$ cat config.mk
export PLATFORM = asap7
export DESIGN_NAME = store_unit
export DESIGN_NICKNAME = d
export VERILOG_FILES = /design/src/rtl/store_unit_pkg.sv /design/src/rtl/store_merge.sv /design/src/rtl/store_unit.sv
export SDC_FILE = /design/constraint.sdc
export NUM_CORES = 1
export LEC_CHECK = 0
export BUFFER_PORTS_ARGS = -buffer_cell BUFx2_ASAP7_75t_R
export CAP_MARGIN = 30
export CORE_ASPECT_RATIO = 1.4
export CORE_MARGIN = 1
export CORE_UTILIZATION = 40
export CORNER = BC
export CTS_CLUSTER_DIAMETER = 15
export CTS_CLUSTER_SIZE = 30
export DETAILED_ROUTE_END_ITERATION = 6
export GPL_TIMING_DRIVEN = 0
export PLACE_DENSITY_LB_ADDON = 0.1
export SLEW_MARGIN = 20
export SYNTH_ARGS = -nofsm -noshare
export SYNTH_HDL_FRONTEND = slang
export SYNTH_SLANG_ARGS = --single-unit
export TNS_END_PERCENT = 10
$ cat constraint.sdc
# times in ps, capacitances in fF
create_clock -name clk -period 239 [get_ports clk]
set_input_delay 0 -clock clk [delete_from_list [all_inputs] [get_ports clk]]
set_output_delay 0 -clock clk [all_outputs]
set_load 5 [all_outputs]
$ cat src/rtl/store_unit_pkg.sv
// Shared constants for the LEGv8 data-memory store path: size and FSM
// encodings plus the STUR-family opcode to store-size mapping.
package store_unit_pkg;

  localparam int WORD_W    = 64;
  localparam int ADDR_BITS = 64;

  typedef enum logic [1:0] {
    SZ_B = 2'd0,
    SZ_H = 2'd1,
    SZ_W = 2'd2,
    SZ_D = 2'd3
  } size_e;

  typedef enum logic [1:0] {
    ST_IDLE  = 2'd0,
    ST_READ  = 2'd1,
    ST_WRITE = 2'd2,
    ST_DONE  = 2'd3
  } state_e;

  localparam logic [10:0] OP_STUR  = 11'h7C0;
  localparam logic [10:0] OP_STURW = 11'h5C0;
  localparam logic [10:0] OP_STURH = 11'h3C0;
  localparam logic [10:0] OP_STURB = 11'h1C0;

  function automatic size_e opcode_size(input logic [10:0] opcode);
    case (opcode)
      OP_STURB: return SZ_B;
      OP_STURH: return SZ_H;
      OP_STURW: return SZ_W;
      OP_STUR:  return SZ_D;
      default:  return SZ_D;
    endcase
  endfunction

  // Natural alignment: the field must not straddle its own size boundary.
  function automatic logic is_aligned(input size_e size, input logic [2:0] offset);
    case (size)
      SZ_B:    return 1'b1;
      SZ_H:    return offset[0] == 1'b0;
      SZ_W:    return offset[1:0] == 2'b00;
      default: return offset == 3'b000;
    endcase
  endfunction

endpackage

$ cat src/rtl/store_merge.sv
// Combinational little-endian merge of a right-aligned 8/16/32/64-bit field
// into an existing doubleword at a byte offset.
module store_merge
  import store_unit_pkg::*;
#(
  parameter int WORD = WORD_W
) (
  input  logic [WORD-1:0] old_word,
  input  logic [WORD-1:0] new_data,
  input  size_e           size,
  input  logic [2:0]      offset,
  output logic [WORD-1:0] merged
);

  logic [WORD-1:0] field_mask;
  logic [WORD-1:0] lane_mask;
  logic [5:0]      shamt;

  always_comb begin
    case (size)
      SZ_B:    field_mask = WORD'(64'h0000_0000_0000_00FF);
      SZ_H:    field_mask = WORD'(64'h0000_0000_0000_FFFF);
      SZ_W:    field_mask = WORD'(64'h0000_0000_FFFF_FFFF);
      default: field_mask = '1;
    endcase
  end

  assign shamt     = {offset, 3'b000};
  assign lane_mask = field_mask << shamt;
  assign merged    = (old_word & ~lane_mask) | ((new_data & field_mask) << shamt);

endmodule

$ cat src/rtl/store_unit.sv
// Store path for a word-only data memory: doubleword stores write directly,
// narrower stores read-modify-write, misaligned stores are rejected.
module store_unit
  import store_unit_pkg::*;
#(
  parameter int WORD   = WORD_W,
  parameter int ADDR_W = ADDR_BITS
) (
  input  logic              clk,
  input  logic              rst_n,
  input  logic              req_valid,
  output logic              req_ready,
  input  logic [ADDR_W-1:0] req_addr,
  input  logic [WORD-1:0]   req_data,
  input  logic [1:0]        req_size,
  output logic [ADDR_W-1:0] mem_addr,
  output logic              mem_rd,
  output logic              mem_wr,
  output logic [WORD-1:0]   mem_wdata,
  input  logic [WORD-1:0]   mem_rdata,
  input  logic              mem_ack,
  output logic              done,
  output logic              err_misaligned
);

  state_e          state_q, state_d;
  logic [WORD-1:0] data_q;
  size_e           size_q;
  logic [2:0]      off_q;
  logic            err_q;
  logic [WORD-1:0] merged;
  size_e           req_sz;
  logic            req_ok;

  assign req_sz = size_e'(req_size);
  assign req_ok = is_aligned(req_sz, req_addr[2:0]);

  store_merge #(.WORD(WORD)) u_merge (
    .old_word (mem_rdata),
    .new_data (data_q),
    .size     (size_q),
    .offset   (off_q),
    .merged   (merged)
  );

  always_comb begin
    // NOTE: every combinational output gets a default before the case so no
    // path leaves it unassigned and no latch is inferred.
    state_d        = state_q;
    req_ready      = 1'b0;
    mem_rd         = 1'b0;
    mem_wr         = 1'b0;
    done           = 1'b0;
    err_misaligned = 1'b0;
    case (state_q)
      ST_IDLE: begin
        req_ready = 1'b1;
        if (req_valid) begin
          if (!req_ok)            state_d = ST_DONE;
          else if (req_sz == SZ_D) state_d = ST_WRITE;
          else                    state_d = ST_READ;
        end
      end
      ST_READ: begin
        mem_rd = 1'b1;
        if (mem_ack) state_d = ST_WRITE;
      end
      ST_WRITE: begin
        mem_wr = 1'b1;
        if (mem_ack) state_d = ST_DONE;
      end
      default: begin
        done           = 1'b1;
        err_misaligned = err_q;
        state_d        = ST_IDLE;
      end
    endcase
  end

  // The write word is loaded either straight from the request (doubleword)
  // or from the merge result on the read ack, so mem_wdata is stable in WRITE.
  always_ff @(posedge clk or negedge rst_n) begin
    if (!rst_n) begin
      state_q   <= ST_IDLE;
      mem_addr  <= '0;
      mem_wdata <= '0;
      data_q    <= '0;
      size_q    <= SZ_B;
      off_q     <= '0;
      err_q     <= 1'b0;
    end else begin
      // NOTE: sequential state uses non-blocking assignments so every
      // register samples pre-edge values regardless of statement order.
      state_q <= state_d;
      if (state_q == ST_IDLE && req_valid) begin
        mem_addr <= {req_addr[ADDR_W-1:3], 3'b000};
        data_q   <= req_data;
        size_q   <= req_sz;
        off_q    <= req_addr[2:0];
        err_q    <= !req_ok;
        if (req_ok && req_sz == SZ_D) mem_wdata <= req_data;
      end
      if (state_q == ST_READ && mem_ack) mem_wdata <= merged;
    end
  end

endmodule

$ cat asap7_excerpts/config.mk
# Some lines of asap7/config.mk
# A value set with ?= is a default, which the design's own settings replace.
export DONT_USE_CELLS          = *x1p*_ASAP7* *xp*_ASAP7*
export DONT_USE_CELLS          += SDF* ICG*
export MIN_ROUTING_LAYER       ?= M2
export MIN_CLK_ROUTING_LAYER   ?= M4
export MAX_ROUTING_LAYER       ?= M7
$ cat asap7_excerpts/tech.lef
# Some lines of asap7/lef/asap7_tech_1x_201209.lef
LAYER M2
  TYPE ROUTING ;
  DIRECTION HORIZONTAL ;
  WIDTH 0.018 ;
  PITCH 0.045 0.036 ;
END M2
LAYER M3
  TYPE ROUTING ;
  DIRECTION VERTICAL ;
  PITCH 0.036 ;
  WIDTH 0.018 ;
END M3
LAYER M4
  TYPE ROUTING ;
  DIRECTION HORIZONTAL ;
  PITCH 0.048 ;
  WIDTH 0.024 ;
END M4
LAYER M5
  TYPE ROUTING ;
  DIRECTION VERTICAL ;
  PITCH 0.048 ;
  WIDTH 0.024 ;
END M5
LAYER M6
  TYPE ROUTING ;
  DIRECTION HORIZONTAL ;
  PITCH 0.064 ;
  WIDTH 0.032 ;
END M6
LAYER M7
  TYPE ROUTING ;
  DIRECTION VERTICAL ;
  PITCH 0.064 ;
  WIDTH 0.032 ;
  TYPE ROUTING ;
  DIRECTION VERTICAL ;
END M7
# Some lines of asap7/lef/asap7sc7p5t_28_R_1x_220121a.lef
SITE asap7sc7p5t
  CLASS CORE ;
  SIZE 0.054 BY 0.270 ;
END asap7sc7p5t
$ cat asap7_excerpts/setRC.tcl
# Some lines of asap7/setRC.tcl
# kohm/um and fF/um, for estimates until the routed wires are extracted.
set_layer_rc -layer M2 -resistance 4.62311E-02 -capacitance 1.84542E-01
set_layer_rc -layer M3 -resistance 3.63251E-02 -capacitance 1.53955E-01
set_layer_rc -layer M4 -resistance 2.03083E-02 -capacitance 1.89434E-01
set_layer_rc -layer M5 -resistance 1.93005E-02 -capacitance 1.71593E-01
set_layer_rc -layer M6 -resistance 1.18619E-02 -capacitance 1.76146E-01
set_layer_rc -layer M7 -resistance 1.25311E-02 -capacitance 1.47030E-01
set_wire_rc -signal -resistance 3.23151E-02 -capacitance 1.73323E-01
set_wire_rc -clock -resistance 5.13971E-02 -capacitance 1.44549E-01
$ cat asap7_excerpts/cells.lib
/* Excerpt of the cell library that the flow read, with its values unchanged. Cells: for some kinds
   of gate, the type with the most instances after synthesis of run 1. Some cells of the worst setup
   path after synthesis of run 1 are included. Some of that path's arcs have their delay table, in
   full. The other tables are samples, cut to their first index points. All files have the units and
   conditions of the first. Everything else is left out. */
/* asap7/lib/NLDM/asap7sc7p5t_AO_RVT_FF_nldm_211120.lib.gz */
library (asap7sc7p5t_AO_RVT_FF_nldm_211120) {
  delay_model : table_lookup;
  capacitive_load_unit (1,ff);
  leakage_power_unit : "1pW";
  time_unit : "1ps";
  voltage_unit : "1V";
  nom_temperature : 0;
  nom_voltage : 0.77;
  operating_conditions (PVT_0P77V_0C) {
    process : 1;
    temperature : 0;
    voltage : 0.77;
  }
  power_lut_template (power_template_7x7_x1) {
    variable_1 : input_transition_time;
    variable_2 : total_output_net_capacitance;
  }
  cell (AO21x1_ASAP7_75t_R) {
    area : 0.08748;
    leakage_power () {
      value : 82.0151;
    }
    pin (Y) {
      direction : output;
      function : "(A1 * A2) + (B)";
      internal_power () {
        related_pin : "B";
        when : "(!A1 * !A2)";
        rise_power (power_template_7x7_x1) {
          index_1 ("5, 10");
          index_2 ("0.72, 1.44, 2.88");
          values ( \
            "0.124563, 0.130423, 0.135505", \
            "0.118582, 0.123404, 0.128664" \
          );
        }
      }
    }
    pin (A1) {
      direction : input;
      capacitance : 0.620008;
      rise_capacitance : 0.620008;
      fall_capacitance : 0.611597;
    }
    pin (A2) {
      direction : input;
      capacitance : 0.634173;
      rise_capacitance : 0.634173;
      fall_capacitance : 0.634001;
    }
    pin (B) {
      direction : input;
      capacitance : 0.634463;
      rise_capacitance : 0.626818;
      fall_capacitance : 0.634463;
    }
  }
}
/* asap7/lib/NLDM/asap7sc7p5t_INVBUF_RVT_FF_nldm_220122.lib.gz */
library (asap7sc7p5t_INVBUF_RVT_FF_nldm_211120) {
  lu_table_template (delay_template_7x7_x1) {
    variable_1 : input_net_transition;
    variable_2 : total_output_net_capacitance;
  }
  cell (BUFx2_ASAP7_75t_R) {
    area : 0.0729;
    pin (Y) {
      direction : output;
      function : "A";
      timing () {
        related_pin : "A";
        timing_sense : positive_unate;
        timing_type : combinational;
        cell_rise (delay_template_7x7_x1) {
          index_1 ("5, 10, 20, 40, 80, 160, 320");
          index_2 ("1.44, 2.88, 5.76, 11.52, 23.04, 46.08, 92.16");
          values ( \
            "12.833, 15.1458, 19.2469, 27.0069, 42.2618, 72.6543, 133.354", \
            "14.375, 16.6819, 20.7855, 28.5441, 43.7948, 74.1835, 134.892", \
            "17.1077, 19.4002, 23.4934, 31.2509, 46.5124, 76.8973, 137.61", \
            "20.8177, 23.184, 27.2907, 35.1222, 50.3904, 80.7705, 141.482", \
            "25.6039, 28.1015, 32.3042, 40.0777, 55.4388, 85.8452, 146.558", \
            "31.6728, 34.398, 38.8072, 46.5747, 61.8341, 92.0182, 152.527", \
            "38.4882, 41.6179, 46.4592, 54.3858, 69.8277, 100.137, 160.306" \
          );
        }
      }
    }
    pin (A) {
      direction : input;
      capacitance : 0.577042;
      rise_capacitance : 0.577042;
      fall_capacitance : 0.576706;
    }
  }
  cell (INVx1_ASAP7_75t_R) {
    area : 0.04374;
    leakage_power () {
      value : 32.6162;
    }
    pin (Y) {
      direction : output;
      function : "!A";
    }
    pin (A) {
      direction : input;
      capacitance : 0.683716;
      rise_capacitance : 0.683678;
      fall_capacitance : 0.683716;
    }
  }
}
/* asap7/lib/NLDM/asap7sc7p5t_SIMPLE_RVT_FF_nldm_211120.lib.gz */
library (asap7sc7p5t_SIMPLE_RVT_FF_nldm_250407) {
  cell (AND2x2_ASAP7_75t_R) {
    area : 0.08748;
    cell_leakage_power : 91.3895;
    leakage_power () {
      value : 91.3895;
    }
    pin (Y) {
      direction : output;
      function : "(A * B)";
    }
    pin (A) {
      direction : input;
      capacitance : 0.565527;
      rise_capacitance : 0.565527;
      fall_capacitance : 0.554236;
    }
    pin (B) {
      direction : input;
      capacitance : 0.577011;
      rise_capacitance : 0.576139;
      fall_capacitance : 0.577011;
    }
  }
  cell (NOR2x1_ASAP7_75t_R) {
    area : 0.08748;
    cell_leakage_power : 45.8729;
    leakage_power () {
      value : 45.8729;
    }
    pin (Y) {
      direction : output;
      function : "(!A * !B)";
    }
    pin (A) {
      direction : input;
      capacitance : 1.08944;
      rise_capacitance : 1.05275;
      fall_capacitance : 1.08944;
    }
    pin (B) {
      direction : input;
      capacitance : 1.10419;
      rise_capacitance : 1.10419;
      fall_capacitance : 1.10223;
    }
  }
}
/* asap7/lib/NLDM/asap7sc7p5t_SEQ_RVT_FF_nldm_220123.lib */
library (asap7sc7p5t_SEQ_RVT_FF_nldm_220123) {
  lu_table_template (delay_template_7x7) {
    variable_1 : input_net_transition;
    variable_2 : total_output_net_capacitance;
  }
  power_lut_template (passive_power_template_7x1) {
    variable_1 : input_transition_time;
  }
  cell (DFFASRHQNx1_ASAP7_75t_R) {
    area : 0.37908;
    leakage_power () {
      value : 190.671;
    }
    pin (QN) {
      direction : output;
      function : "IQN";
      timing () {
        related_pin : "CLK";
        timing_sense : non_unate;
        timing_type : rising_edge;
        cell_fall (delay_template_7x7) {
          index_1 ("5, 10, 20, 40, 80, 160, 320");
          index_2 ("0.72, 1.44, 2.88, 5.76, 11.52, 23.04, 46.08");
          values ( \
            "36.5224, 40.4407, 46.7566, 56.3899, 71.9257, 99.6584, 153.253", \
            "38.0546, 41.9779, 48.2945, 57.9249, 73.4601, 101.169, 154.744", \
            "40.8568, 44.7739, 51.0991, 60.73, 76.2625, 103.966, 157.508", \
            "45.0069, 48.9207, 55.2367, 64.8754, 80.4174, 108.155, 161.747", \
            "50.5199, 54.4289, 60.7485, 70.3828, 85.9414, 113.695, 167.257", \
            "57.7569, 61.6462, 67.9493, 77.5765, 93.1119, 120.851, 174.49", \
            "66.8251, 70.6945, 76.9778, 86.5942, 102.135, 129.85, 183.41" \
          );
        }
      }
    }
    pin (CLK) {
      direction : input;
      capacitance : 0.503152;
      rise_capacitance : 0.503152;
      fall_capacitance : 0.502958;
      internal_power () {
        when : "(!D * !RESETN * !SETN * !QN)";
        rise_power (passive_power_template_7x1) {
          index_1 ("5, 10");
          values ( \
            "0.3345, 0.32966" \
          );
        }
      }
    }
    pin (D) {
      direction : input;
      capacitance : 0.623429;
      rise_capacitance : 0.623429;
      fall_capacitance : 0.620511;
    }
    pin (RESETN) {
      direction : input;
      capacitance : 0.802909;
      rise_capacitance : 0.802909;
      fall_capacitance : 0.800303;
    }
    pin (SETN) {
      direction : input;
      capacitance : 1.16446;
      rise_capacitance : 1.16211;
      fall_capacitance : 1.16446;
    }
    ff (IQN,IQNN) {
      clear : "!SETN";
      clocked_on : "CLK";
      next_state : "!D";
      preset : "!RESETN";
    }
  }
}
# Word-level counts from Yosys, hierarchy flattened
# Cells that the tools add are included.
# totals
regBits	197
# op_classes
eq_ne	10
shifts	2
n_mux	16
bitwise	5
n_reduce_logical	14
# ops
cell	count
$mux W64	3
$pmux W64 S3	1
$and A64 B64 Y64	2
$shl A64 B6 Y64	2
$not A64 Y64	1
$or A64 B64 Y64	1
$mux W2	5
$eq A2 B2 Y1 const B	4
$logic_not A2 Y1	4
$eq A2 B1 Y1 const B	3
$ne A2 B2 Y1 const B	3
$pmux W2 S3	1
$mux W1	5
$reduce_bool A2 Y1	2
$logic_and A1 B1 Y1	3
$logic_not A3 Y1	1
$pmux W1 S3	1
$reduce_and A3 Y1	1
$reduce_or A3 Y1	1
$reduce_and A2 Y1	1
$logic_not A1 Y1	1
$not A1 Y1	1

# Longest topological paths before layout
# Gate-level depths: netlist of run 1.
# logic_depth
word_depth	7
ltp_mapped	7
mapped_depth_nobuf	5

# Cells and area by module
# From an unflattened synthesis of run 1, not the netlist that was laid out.
# hier_totals
cells_unflattened	1333
hier_area_um2	173.108
# by_module_without_submodules
module	instances	cells_per_inst	area_per_inst_um2
store_unit	1	1009	139.545
store_merge	1	324	33.563

# Least setup slack after synthesis of run 1
# Ideal clock, no wire load.
# synth_timing
path_type	reg2reg
from	register state_q[1]
to	register data_q[10]
setup_ps	14.8
arrival_ps	188.4
t_required_ps	224.2
setup_slack_ps	35.8
stages_incl_launch_ff	7
n_path_buf	2
period_less_slack_ps	203.2
path_cell_list	DFFASRHQNx1 NAND2x1 INVx1 NAND2x1 BUFx2 BUFx2 AO21x1
# synth_between
elab_chain_cells	2
# synth_lines
element	line	source
start, declared	store_unit.sv:26	state_e state_q, state_d;
start signal, assigned	store_unit.sv:94	state_q <= state_d;
$logic_not A2 Y1	store_unit.sv:95	if (state_q == ST_IDLE && req_valid) begin
$logic_and A1 B1 Y1	store_unit.sv:95	
end signal, assigned	store_unit.sv:97	data_q <= req_data;
end, declared	store_unit.sv:27	logic [WORD-1:0] data_q;
# No other way between the ends.
# A chain may end at the register's enable or synchronous reset.

# Worst setup path in the final report of run 1
# layout_timing
from	register off_q[0]
to	register mem_wdata[54]
# layout_between
elab_chain_cells	5
elab_cells_between_ends	6
classes_between	shift (2); mux (1); bitwise (3)
# layout_lines
element	line	source
start, declared	store_unit.sv:29	logic [2:0] off_q;
start signal, assigned	store_unit.sv:99	off_q <= req_addr[2:0];
$shl A64 B6 Y64	store_merge.sv:29	assign lane_mask = field_mask << shamt;
$not A64 Y64	store_merge.sv:30	assign merged = (old_word & ~lane_mask) | ((new_data & field_mask) << shamt);
$and A64 B64 Y64	store_merge.sv:30	
$or A64 B64 Y64 (*)	store_merge.sv:30	
$mux W64 (*)	store_unit.sv:103	if (state_q == ST_READ && mem_ack) mem_wdata <= merged;
end signal, assigned	store_unit.sv:101	if (req_ok && req_sz == SZ_D) mem_wdata <= req_data;
end signal, assigned	store_unit.sv:103	
end, declared	store_unit.sv:19	output logic [WORD-1:0] mem_wdata,
# Every way passes the cells marked *; elsewhere a longest branch is shown, timed or not.

# Use of the excerpt's cells after synthesis of run 1
# synth_cells_by_type
cell_type	count	area_um2
AO21x1	249	21.783
DFFASRHQNx1	197	74.679
INVx1	174	7.611
AND2x2	141	12.335
NOR2x1	97	8.486
BUFx2	81	5.905
types not in the excerpt (30)	356	39.730
all cells	1295	170.528

# Slew, load and delay along the worst setup path after synthesis of run 1
# Ideal clock, no wire load.
# synth_launch
path_type	reg2reg
launch_clock_arrival_ps	0.0
# synth_path_arcs
cell_type	arc	edges	input_transition_ps	fanout	load_cap_fF	cell_delay_ps
DFFASRHQNx1	CLK -> QN	rise -> fall	0.0	6	5.57	54.2
NAND2x1	B -> Y	fall -> rise	39.6	3	1.82	18.4
INVx1	A -> Y	rise -> fall	21.3	2	6.08	22.4
NAND2x1	B -> Y	fall -> rise	32.8	8	4.62	26.0
BUFx2	A -> Y	rise -> rise	34.4	10	6.23	26.9
BUFx2	A -> Y	rise -> rise	21.9	10	6.34	24.6
AO21x1	A2 -> Y	rise -> rise	21.9	1	0.62	15.9
# synth_capture
arrival_ps	188.4
t_required_ps	224.2
setup_slack_ps	35.8

==> flow_summary.ini, run 1 <==
[sta]
whs_ps = -1.610
period_needed_ps = 238.5
slew_violations = 0
slew_headroom_pct = 48.58
setup_viol = 0
final-hold-violation-count = 22
worst_slew_pin_slew_ps = 164.6
skew_ps = 5.840
fmax_ghz = 4.193
rsz0062_at_grt = false
final.period_utilization_pct = 99.78

[place]
routabilityCongestion = 0.6449
place_hpwl_mm = 4.643
post_dp_cell_area_um2 = 209.3
port_buffers = 327

[layout]
finalInstanceArea_um2 = 270.1
fillCellCount = 2269
multi_input_area_um2 = 80.70
seq_area_um2 = 74.68
diodes = 0
drive_above_1_share_pct = 56.38
nets = 2778
area_growth_pct = 58.40

[critical_path]
start_kind = flip-flop
r2r_start = off_q[0]
cp_slowest_stage_delay_ps = 60
cp_max_fo = 10
crit_path_end = mem_wdata[54]
crit_start = off_q[0]
crit_slowest_cell = DFFASRHQNx1
cp.arrival_ps = 286
cp_num_cells = 7
r2r-end = mem_wdata[54]
timing_worst_setup_path_type = flip-flop to flip-flop
critical_path.top_delay_family = compound AO/OA/AOI/OAI gates
cpMostUsedCell = BUFx4f
critPathCaptureType = flip-flop
cp_cell_sequence = BUFx4f, BUFx4f, NAND2x1, OA21x2, AO221x1, AO32x1, OA22x2
reg2regPathDepth = 7
required_ps = 286
path_buf_inv = 2
reg2reg_slack_ps = 0.5

[global_routing]
grt_use_total_pct = 14.27
grt_max_degree = 69
grt_pass1_vias = 15880
grt_pass1_wl_mm = 8.926
grt_overflow = 0

[logic_synthesis]
yosys_register_bits = 197
synth_area_um2 = 170.5
postSynthAreaPerCell_um2 = 0.1317
synthDistinctLibCells = 36
synth_top_area_cell = DFFASRHQNx1
yosysWarnings = 1
ys.flop_type = DFFASRHQNx1
yosysSeqAreaShare_pct = 43.79
synthCells = 1295
yosys.area.top_type_share_pct = 43.79
synth_area_leaders = DFFASRHQNx1, AO21x1, AND2x2
synthArstFlopShare_pct = 100.0

[routing]
drt_iter0_markers = 420
drc = 0
via_per_inst = 6.582
vias = 18250
final_antenna_net_count = 0
dr.pass1.iters = 4
wl_mm = 6.490
wl_per_cell_um = 2.340

[pwr]
total_power_mw = 9.803
p_per_area_nw_per_um2 = 36290
irDropWorstVdd_mv = 11.66
power_leakage_nw = 144.2

[floorplan]
die_area_um2 = 514.1
ios = 331
die_w_um = 19.45
rows = 90
dieHeight_um = 26.43
core_area_um2 = 422.5
start_util_pct = 40.36

[run]
maxCapViolCount = 0

[worst_hold_path]
min_path_type = input pin to flip-flop

[cts]
root_buffer = BUFx8
cts_buffers = 17
clock_path_buffers = 2
cts.sinks = 197
cts_htree_levels = 4
clkTransAtPathRegs_ps = 12
clkLatencyLatePin_ps = 65
cts_tree = done

[status]
outcome = finished, violations left
violations = negative hold slack
==> layer usage <==
metal  vias to the layer above  global-route usage [%]  routed length (um)
M6                           0                       0                   0
M3                        1485                   31.77                3476
M1                        6724                       -                   -
M2                        9837                   27.27                2022
M7                           -                       0                   0
M4                         207                   5.650                 727
M5                           0                   4.694                 264
==> synthesized netlist by cell type (2+ instances only) <==
master,instances
INVx1,174
OA221x2,2
BUFx6f,2
AOI21x1,17
AO21x1,249
DFFASRHQNx1,197
BUFx4f,3
OA211x2,29
AO32x1,15
BUFx3,11
AO22x1,2
AND3x1,32
AND2x2,141
OAI21x1,19
OA21x2,46
AND4x1,7
OR3x1,19
NAND2x1,53
OA33x2,10
OA22x2,14
NOR2x1,97
OAI22x1,6
BUFx2,81
OR2x2,17
AO221x1,41
==> worst min path at each step <==
| stage | start | to | slack, ps | depth (start not counted) |
|---|---|---|---|---|
| floorplan | rst_n | data_q[0] | -17 | 0 |
| global placement | req_data[40] | data_q[40] | 16 | 2 |
| detailed placement | rst_n | mem_wdata[25] | 6 | 1 |
| CTS | req_data[0] | data_q[0] | -39 | 3 |
| global route | req_data[50] | mem_wdata[50] | -0.4 | 5 |
| finish | mem_rdata[20] | mem_wdata[20] | -2 | 6 |
==> worst reg2reg max path: stages, from the launching register on <==
cell,delay [ps]
DFFASRHQNx1,60
BUFx4f,28
BUFx4f,23
NAND2x1,20
OA21x2,19
AO221x1,28
AO32x1,28
OA22x2,19
==> sequential cells by signal, summed over array words and instances (netlist names) <==
name       count
data_q        64
mem_wdata     64
mem_addr      61
off_q          3
size_q         2
state_q        2
err_q          1
==> area by class of cell <==
type	count	area share, %
Tie cell	200	3.239
Multi-Input combinational cell	825	29.88
Tap cell	180	1.943
Clock inverter	10	0.3185
Buffer	97	2.780
Inverter	174	2.818
Clock buffer	22	2.235
Sequential cell	197	27.65
Timing Repair Buffer	1068	29.15
==> where the power goes <==
part           total (mW)  switching [mW]  leakage, nW  internal, mW
Sequential           2.58           0.457         23.0          2.12
Clock                1.28           0.541         6.63         0.743
Combinational        5.94            3.16          115          2.78
==> placed cells by master, fill, tap and decap left out, types with 3 or more instances in the layout <==
cell type    count
AND2x2         141
AO21x1         249
AND4x1           7
BUFx2         1145
INVx1          174
BUFx6f           3
BUFx16f         19
OR3x1           19
OA22x2          14
AOI21x1         17
AO221x1         41
OR2x2           17
TIELOx1          3
NAND2x1         53
DFFASRHQNx1    197
OA21x2          46
OA211x2         29
BUFx8            3
OAI21x1         19
BUFx3           12
TIEHIx1        197
OAI22x1          6
NOR2x1          96
AND3x1          32
INVx5            4
AO32x1          15
BUFx4f           3
OA33x2          10
INVx3            5
==> kinds of logic after synthesis <==
group	share of synthesized area (%)
other cells	0.05130
buf+inv	8.866
simple gates	19.37
flops	43.79
compound gates	27.92
==> metrics by stage <==
step | setup slack, ps | hold slack (ps) | utilization (%) | instances | TNS, ps
2_1_floorplan | 35.85 | -16.90 | - | 1493 | 0
3_3_place_gp | -31.11 | 16.41 | 49.29 | 2000 | -2753
3_5_place_dp | 3.563 | 6.370 | 49.53 | 2003 | 0
4_1_cts | 1.491 | -38.61 | 58.25 | 2445 | 0
5_1_grt | 0.5217 | -0.3655 | 63.93 | 2773 | 0
6_report | 0.5140 | -1.610 | 63.93 | 2773 | 0
==> repair_timing <==
action | in CTS | in global routing
setup buffers | 1 | 1
gates resized for setup | 0 | 1
hold buffers | 409 | 327
endpoints found under the hold margin | 343 | 131
setup endpoints to repair | 2 | 10
pin swaps | 0 | 2
Power figures use the tool's default switching activity.
==> run 2: changes to the inputs <==
--- a/config.mk
+++ b/config.mk
@@ -5,6 +5,7 @@
 export SDC_FILE = /design/constraint.sdc
 export NUM_CORES = 1
 export LEC_CHECK = 0
+export ABC_AREA = 1
 export BUFFER_PORTS_ARGS = -buffer_cell BUFx2_ASAP7_75t_R
 export CAP_MARGIN = 30
 export CORE_ASPECT_RATIO = 1.4
==> run 2 against run 1 <==
- the run still ends with negative hold slack unresolved
- cell count rose by 14%
- fmax rose by 0.34%
- register-to-register slack barely moved
- non-clock buffer count rose by 171
- count of clock-buffer cells in the layout did not move
- first-iteration DRC count fell by 19%
- total power rose by 20%
- critical path depth rose by 2
- sequential power rose by 4%
- final area rose by 13%
- clock skew rose by 1.4 ps
- critical path type unchanged
- largest cell class unchanged
- highest routed layer is now M6
==> flow_summary.ini, run 2 <==
[routing]
drt_iter0_markers = 339
via_per_inst = 6.404
route.layer.m2.wl_mm = 2.418
wl_m3_mm = 3.757
wl_m4_um = 795
final_antenna_net_count = 0
vias = 20300
wl_per_cell_um = 2.280
dr.pass1.iters = 4
wl_mm = 7.229
drc = 0

[sta]
slew_violations = 0
slew_headroom_pct = 48.66
final.period_utilization_pct = 99.45
worst_slew_pin_slew_ps = 164.3
worst_slack_ps = 1.318
skew_ps = 7.224
setup_viol = 0
final-hold-violation-count = 3
fin_tns_setup_ps = 0
period_needed_ps = 237.7
whs_ps = -0.8153
fmax_ghz = 4.207

[worst_hold_path]
hold_depth = 6
min_to = data_q[18]
min_path_type = input pin to flip-flop
hold_path_startpoint = req_data[18]

[run]
maxCapViolCount = 0

[cts]
root_buffer = BUFx8
cts_resized = 0
cts_tree = done
clkLatencyLatePin_ps = 65
cts_buffers = 17
cts.sinks = 197
clkTransAtPathRegs_ps = 12
clock_path_buffers = 2
cts_htree_levels = 4

[critical_path]
start_kind = flip-flop
cp_slowest_stage_delay_ps = 39
cp.arrival_ps = 285
critPathCaptureType = flip-flop
r2r-end = mem_wdata[25]
critical_path.top_delay_family = buffers and inverters
crit_slowest_cell = DFFASRHQNx1
cp_cell_sequence = BUFx3, BUFx6f, BUFx2, AOI21x1, OAI21x1, OA21x2, BUFx2, OAI21x1, BUFx2
required_ps = 286
path_buf_inv = 5
reg2reg_slack_ps = 1
cp_max_fo = 10
reg2regPathDepth = 9
r2r_start = off_q[0]
timing_worst_setup_path_type = flip-flop to flip-flop
cpMostUsedCell = BUFx2

[global_routing]
grt_max_degree = 70
grt_pass1_vias = 16790
grt_pass1_wl_mm = 9.608
grt_use_total_pct = 13.56
grt_overflow = 0

[floorplan]
dieHeight_um = 27.99
rows = 95
die_w_um = 20.57
die_area_um2 = 575.7
ios = 331
start_util_pct = 40.63
core_area_um2 = 475.1

[layout]
mostFrequentLayoutCells = BUFx2, INVx1, NOR2x1, DFFASRHQNx1, TIEHIx1
largest_registers = data_q (64), mem_wdata (64), mem_addr (61)
final_common_cell = BUFx2
finalInstanceArea_um2 = 305.5
diodes = 0
drive_above_1_share_pct = 48.39
fin_util_pct = 64.31
final_cells = 3170
area_growth_pct = 58.27
fillCellCount = 2495
nets = 3165

[place]
place_hpwl_mm = 5.031
port_buffers = 327
post_dp_cell_area_um2 = 232.1
routabilityCongestion = 0.6796
place_worst_setup_slack_ps = 9.869
placedCellCount = 2240

[logic_synthesis]
synth_common_cells = INVx1, NOR2x1, DFFASRHQNx1
yosysWarnings = 1
postSynthAreaPerCell_um2 = 0.1268
yosys_register_bits = 197
yosysSeqAreaShare_pct = 38.69
yosysMostFrequentCell = INVx1
ys.flop_type = DFFASRHQNx1
synthDistinctLibCells = 31
synthArstFlopShare_pct = 100.0
synth_top_area_cell = DFFASRHQNx1
synthCells = 1522
synth_area_um2 = 193.0
yosys.area.top_type_share_pct = 38.69
synth_area_leaders = DFFASRHQNx1, OAI21x1, NOR2x1

[pwr]
total_power_mw = 11.76
p_per_area_nw_per_um2 = 38500
power_leakage_nw = 153.0
irDropWorstVdd_mv = 13.12

[status]
outcome = finished, violations left
violations = negative hold slack
-- run 2: cell count changes after synthesis, moves of 49 or more --
cell / previous run / this run
OAI21x1: 19 / 184
INVx1: 174 / 223
AO21x1: 249 / 164
NAND2x1: 53 / 153
NOR2x1: 97 / 213
AND2x2: 141 / 32
AOI21x1: 17 / 150
-- run 2: cells by family after synthesis --
group           synth area share (%)
simple gates                   19.74
other cells                  0.04532
compound gates                 31.65
buf+inv                        9.879
flops                          38.69
-- run 2: area by class of cell --
type	count	area, um2	area share [%]
Clock buffer	22	6.094	1.995
Multi-Input combinational cell	988	99.20	32.47
Buffer	108	9.054	2.963
Tie cell	200	8.748	2.863
Timing Repair Buffer	1228	90.35	29.57
Tap cell	190	5.540	1.813
Sequential cell	197	74.68	24.44
Inverter	227	10.02	3.278
Clock inverter	10	1.837	0.6013
-- run 2: power breakdown --
part | internal [mW] | switching, mW
combinational | 3.17 | 4.59
clock | 0.758 | 0.568
sequential | 2.12 | 0.559
-- run 2: how the worst max path moves through the flow --
stage                          start             to  slack (ps)  depth (start not counted)
final                       off_q[0]  mem_wdata[25]           1                          9
after global routing       size_q[0]  mem_wdata[62]          -1                         10
after CTS                 state_q[0]  mem_wdata[54]           4                          7
after detailed placement  state_q[0]  mem_wdata[54]          10                          7
after global placement         rst_n   mem_wdata[9]         -39                          1
after floorplan           state_q[0]  mem_wdata[22]          44                          7
-- run 2: worst reg2reg max path: cells and delay by family, from the launching register on --
kind	cells	stage delay [ps]
buf+inv	5	106
compound gates	4	77
flops	1	39
-- run 2: what timing repair did --
| item | CTS | global route |
|---|---|---|
| endpoints found under the setup margin | 0 | 21 |
| setup buffers | 0 | 3 |
| hold endpoints to repair | 394 | 193 |
| hold buffers | 456 | 439 |
-- run 2: layer usage --
metal	up-vias	share of wire, %	GRT usage [%]
M3	1533	52	28.89
M4	192	11	5.000
M6	0	0.014	0
M5	2	3.5	3.813
M7	-	0	0
M1	7546	-	-
M2	11030	33	28.36
==> run 3: changes to the inputs <==
--- a/config.mk
+++ b/config.mk
@@ -10,7 +10,7 @@
 export CAP_MARGIN = 30
 export CORE_ASPECT_RATIO = 1.4
 export CORE_MARGIN = 1
-export CORE_UTILIZATION = 40
+export CORE_UTILIZATION = 56
 export CORNER = BC
 export CTS_CLUSTER_DIAMETER = 15
 export CTS_CLUSTER_SIZE = 30
==> constraint.sdc (replaced) <==
# times in ps, capacitances in fF
create_clock -name clk -period 220 [get_ports clk]
set_input_delay 0 -clock clk [delete_from_list [all_inputs] [get_ports clk]]
set_output_delay 0 -clock clk [all_outputs]
set_load 5 [all_outputs]
==> run 3 against run 2 <==
- the run ends with negative hold slack, negative setup slack unresolved
- sequential power up 9.3%
- non-clock buffer count fell by 64
- combinational power is 5.3% higher
- critical path depth shrank 2
- clock skew is 0.56 ps lower
- critical path type unchanged
- highest routed layer is now M7
==> flow_summary.ini, run 3 (synthesized netlist as in run 2, its figures left out) <==
[floorplan]
die_w_um = 17.69
core_area_um2 = 342.5
die_area_um2 = 424.0
ios = 331
dieHeight_um = 23.97
rows = 81
start_util_pct = 56.36

[sta]
whs_ps = -2.712
final-hold-violation-count = 5
setup_viol = 25
rsz0062_at_grt = true
period_needed_ps = 224.9
final.period_utilization_pct = 102.2
worst_slew_pin_slew_ps = 153.5
slew_violations = 0
skew_ps = 6.659
fmax_ghz = 4.447
slew_headroom_pct = 52.02
worst_slack_ps = -4.895

[layout]
drive_above_1_share_pct = 47.27
diodes = 0
area_growth_pct = 55.75
final_common_cell = BUFx2
largest_registers = data_q (64), mem_wdata (64), mem_addr (61)
nets = 3101
mostFrequentLayoutCells = BUFx2, INVx1, NOR2x1, DFFASRHQNx1, TIEHIx1
fin_util_pct = 87.79

[run]
maxCapViolCount = 0

[global_routing]
use_m4_pct = 6.373
m3_usage_pct = 37.85
globalRoutem2Util_pct = 35.02
grt_overflow = 0
grt.busiest_layer = M3
grt_pass1_wl_mm = 9.363
grt_use_total_pct = 17.59
grt_max_degree = 61
grt_pass1_vias = 17010

[routing]
final_antenna_net_count = 0
dr.pass1.iters = 6
wl_per_cell_um = 2.487
wl_mm = 7.652
drt_iter0_markers = 339
vias = 21310
via_per_inst = 6.926
drc = 0

[place]
routabilityCongestion = 0.7028
place_worst_setup_slack_ps = -5.127
place_hpwl_mm = 4.616
port_buffers = 327

[pwr]
total_power_mw = 12.51
p_per_area_nw_per_um2 = 41620
power_leakage_nw = 150.0
irDropWorstVdd_mv = 16.97

[worst_hold_path]
min_path_type = input pin to asynchronous set/reset pin

[cts]
cts_buffers = 17
clkTransAtPathRegs_ps = 15
cts_htree_levels = 4
root_buffer = BUFx8
cts.sinks = 197
clkLatencyLatePin_ps = 64
clock_path_buffers = 2
cts_tree = done

[critical_path]
cp.arrival_ps = 269
required_ps = 264
critPathCaptureType = flip-flop
reg2reg_slack_ps = -5
cp_max_fo = 10
start_kind = flip-flop
cp_cell_sequence = INVx1, AND3x1, BUFx3, INVx3, BUFx2, BUFx4f, OAI21x1
cp_slowest_stage_delay_ps = 46
r2r-end = mem_wdata[24]
timing_worst_setup_path_type = flip-flop to flip-flop
crit_slowest_cell = DFFASRHQNx1
r2r_start = state_q[0]
reg2regPathDepth = 7

[status]
outcome = finished, violations left
violations = negative hold slack, negative setup slack
[run 3: cell types whose count changed in the layout (fill, tap and decap cells not counted), sizes merged]
cell	previous run	this run
CKINVDC	4	6
BUF	1358	1291
[run 3: power by group]
part / switching [mW] / total [mW] / internal, mW
clock network: 0.630 / 1.41 / 0.784
logic: 4.99 / 8.17 / 3.18
registers: 0.636 / 2.93 / 2.30
total: 6.25 / 12.5 / 6.26
[run 3: how the worst max path moves through the flow]
stage / slack (ps) / from / cells past startpoint / to
after floorplan: 25 / state_q[0] / 7 / mem_wdata[22]
after CTS: 4 / state_q[1] / 7 / off_q[1]
after global routing: -5 / state_q[1] / 8 / data_q[6]
final: -5 / state_q[0] / 7 / mem_wdata[24]
after detailed placement: -5 / state_q[0] / 7 / mem_wdata[52]
after global placement: -44 / rst_n / 1 / mem_addr[18]
[run 3: what timing repair did]
action                     in CTS  in global routing
hold buffers                  451                381
hold endpoints to repair      346                189
gates resized for setup         0                 16
setup endpoints to repair      40                 80
pin swaps                       0                  1
setup buffers                   2                  0
[run 3: per-stage QoR]
stage | cells | setup TNS, ps | hold slack (ps) | instance area (um2)
2_1_floorplan | 1720 | 0 | -16.90 | 201.7
3_3_place_gp | 2209 | -4705 | 11.73 | 230.3
3_5_place_dp | 2212 | -100.2 | 7.544 | 231.3
5_1_grt | 3077 | -81.77 | -0.5915 | 300.7
4_1_cts | 2696 | 0 | -38.95 | 272.5
6_report | 3077 | -41.10 | -2.712 | 300.7
[run 3: area by class of cell]
type / count / area, um2
Timing Repair Buffer: 1164 / 85.67
Clock buffer: 19 / 5.657
Tie cell: 200 / 8.748
Multi-Input combinational cell: 988 / 99.26
Clock inverter: 12 / 2.493
Inverter: 227 / 10.02
Fill cell: 1222 / 41.83
Sequential cell: 197 / 74.68
Buffer: 108 / 9.404
Tap cell: 162 / 4.724
[run 3: worst max-delay path, delay by kind of cell (launching register included)]
family | cells | cell delay [ps]
compound gates | 1 | 15
buf+inv | 5 | 114
flops | 1 | 46
simple gates | 1 | 21
[run 3: routing by layer]
metal  part of all wire (%)  wire length [um]  up-vias
M7                     0.27                21        -
M6                        0                 0        4
M5                      5.9               449        6
M4                       15              1138      354
M3                       52              4009     2460
M2                       27              2033    11070
M1                        -                 -     7417
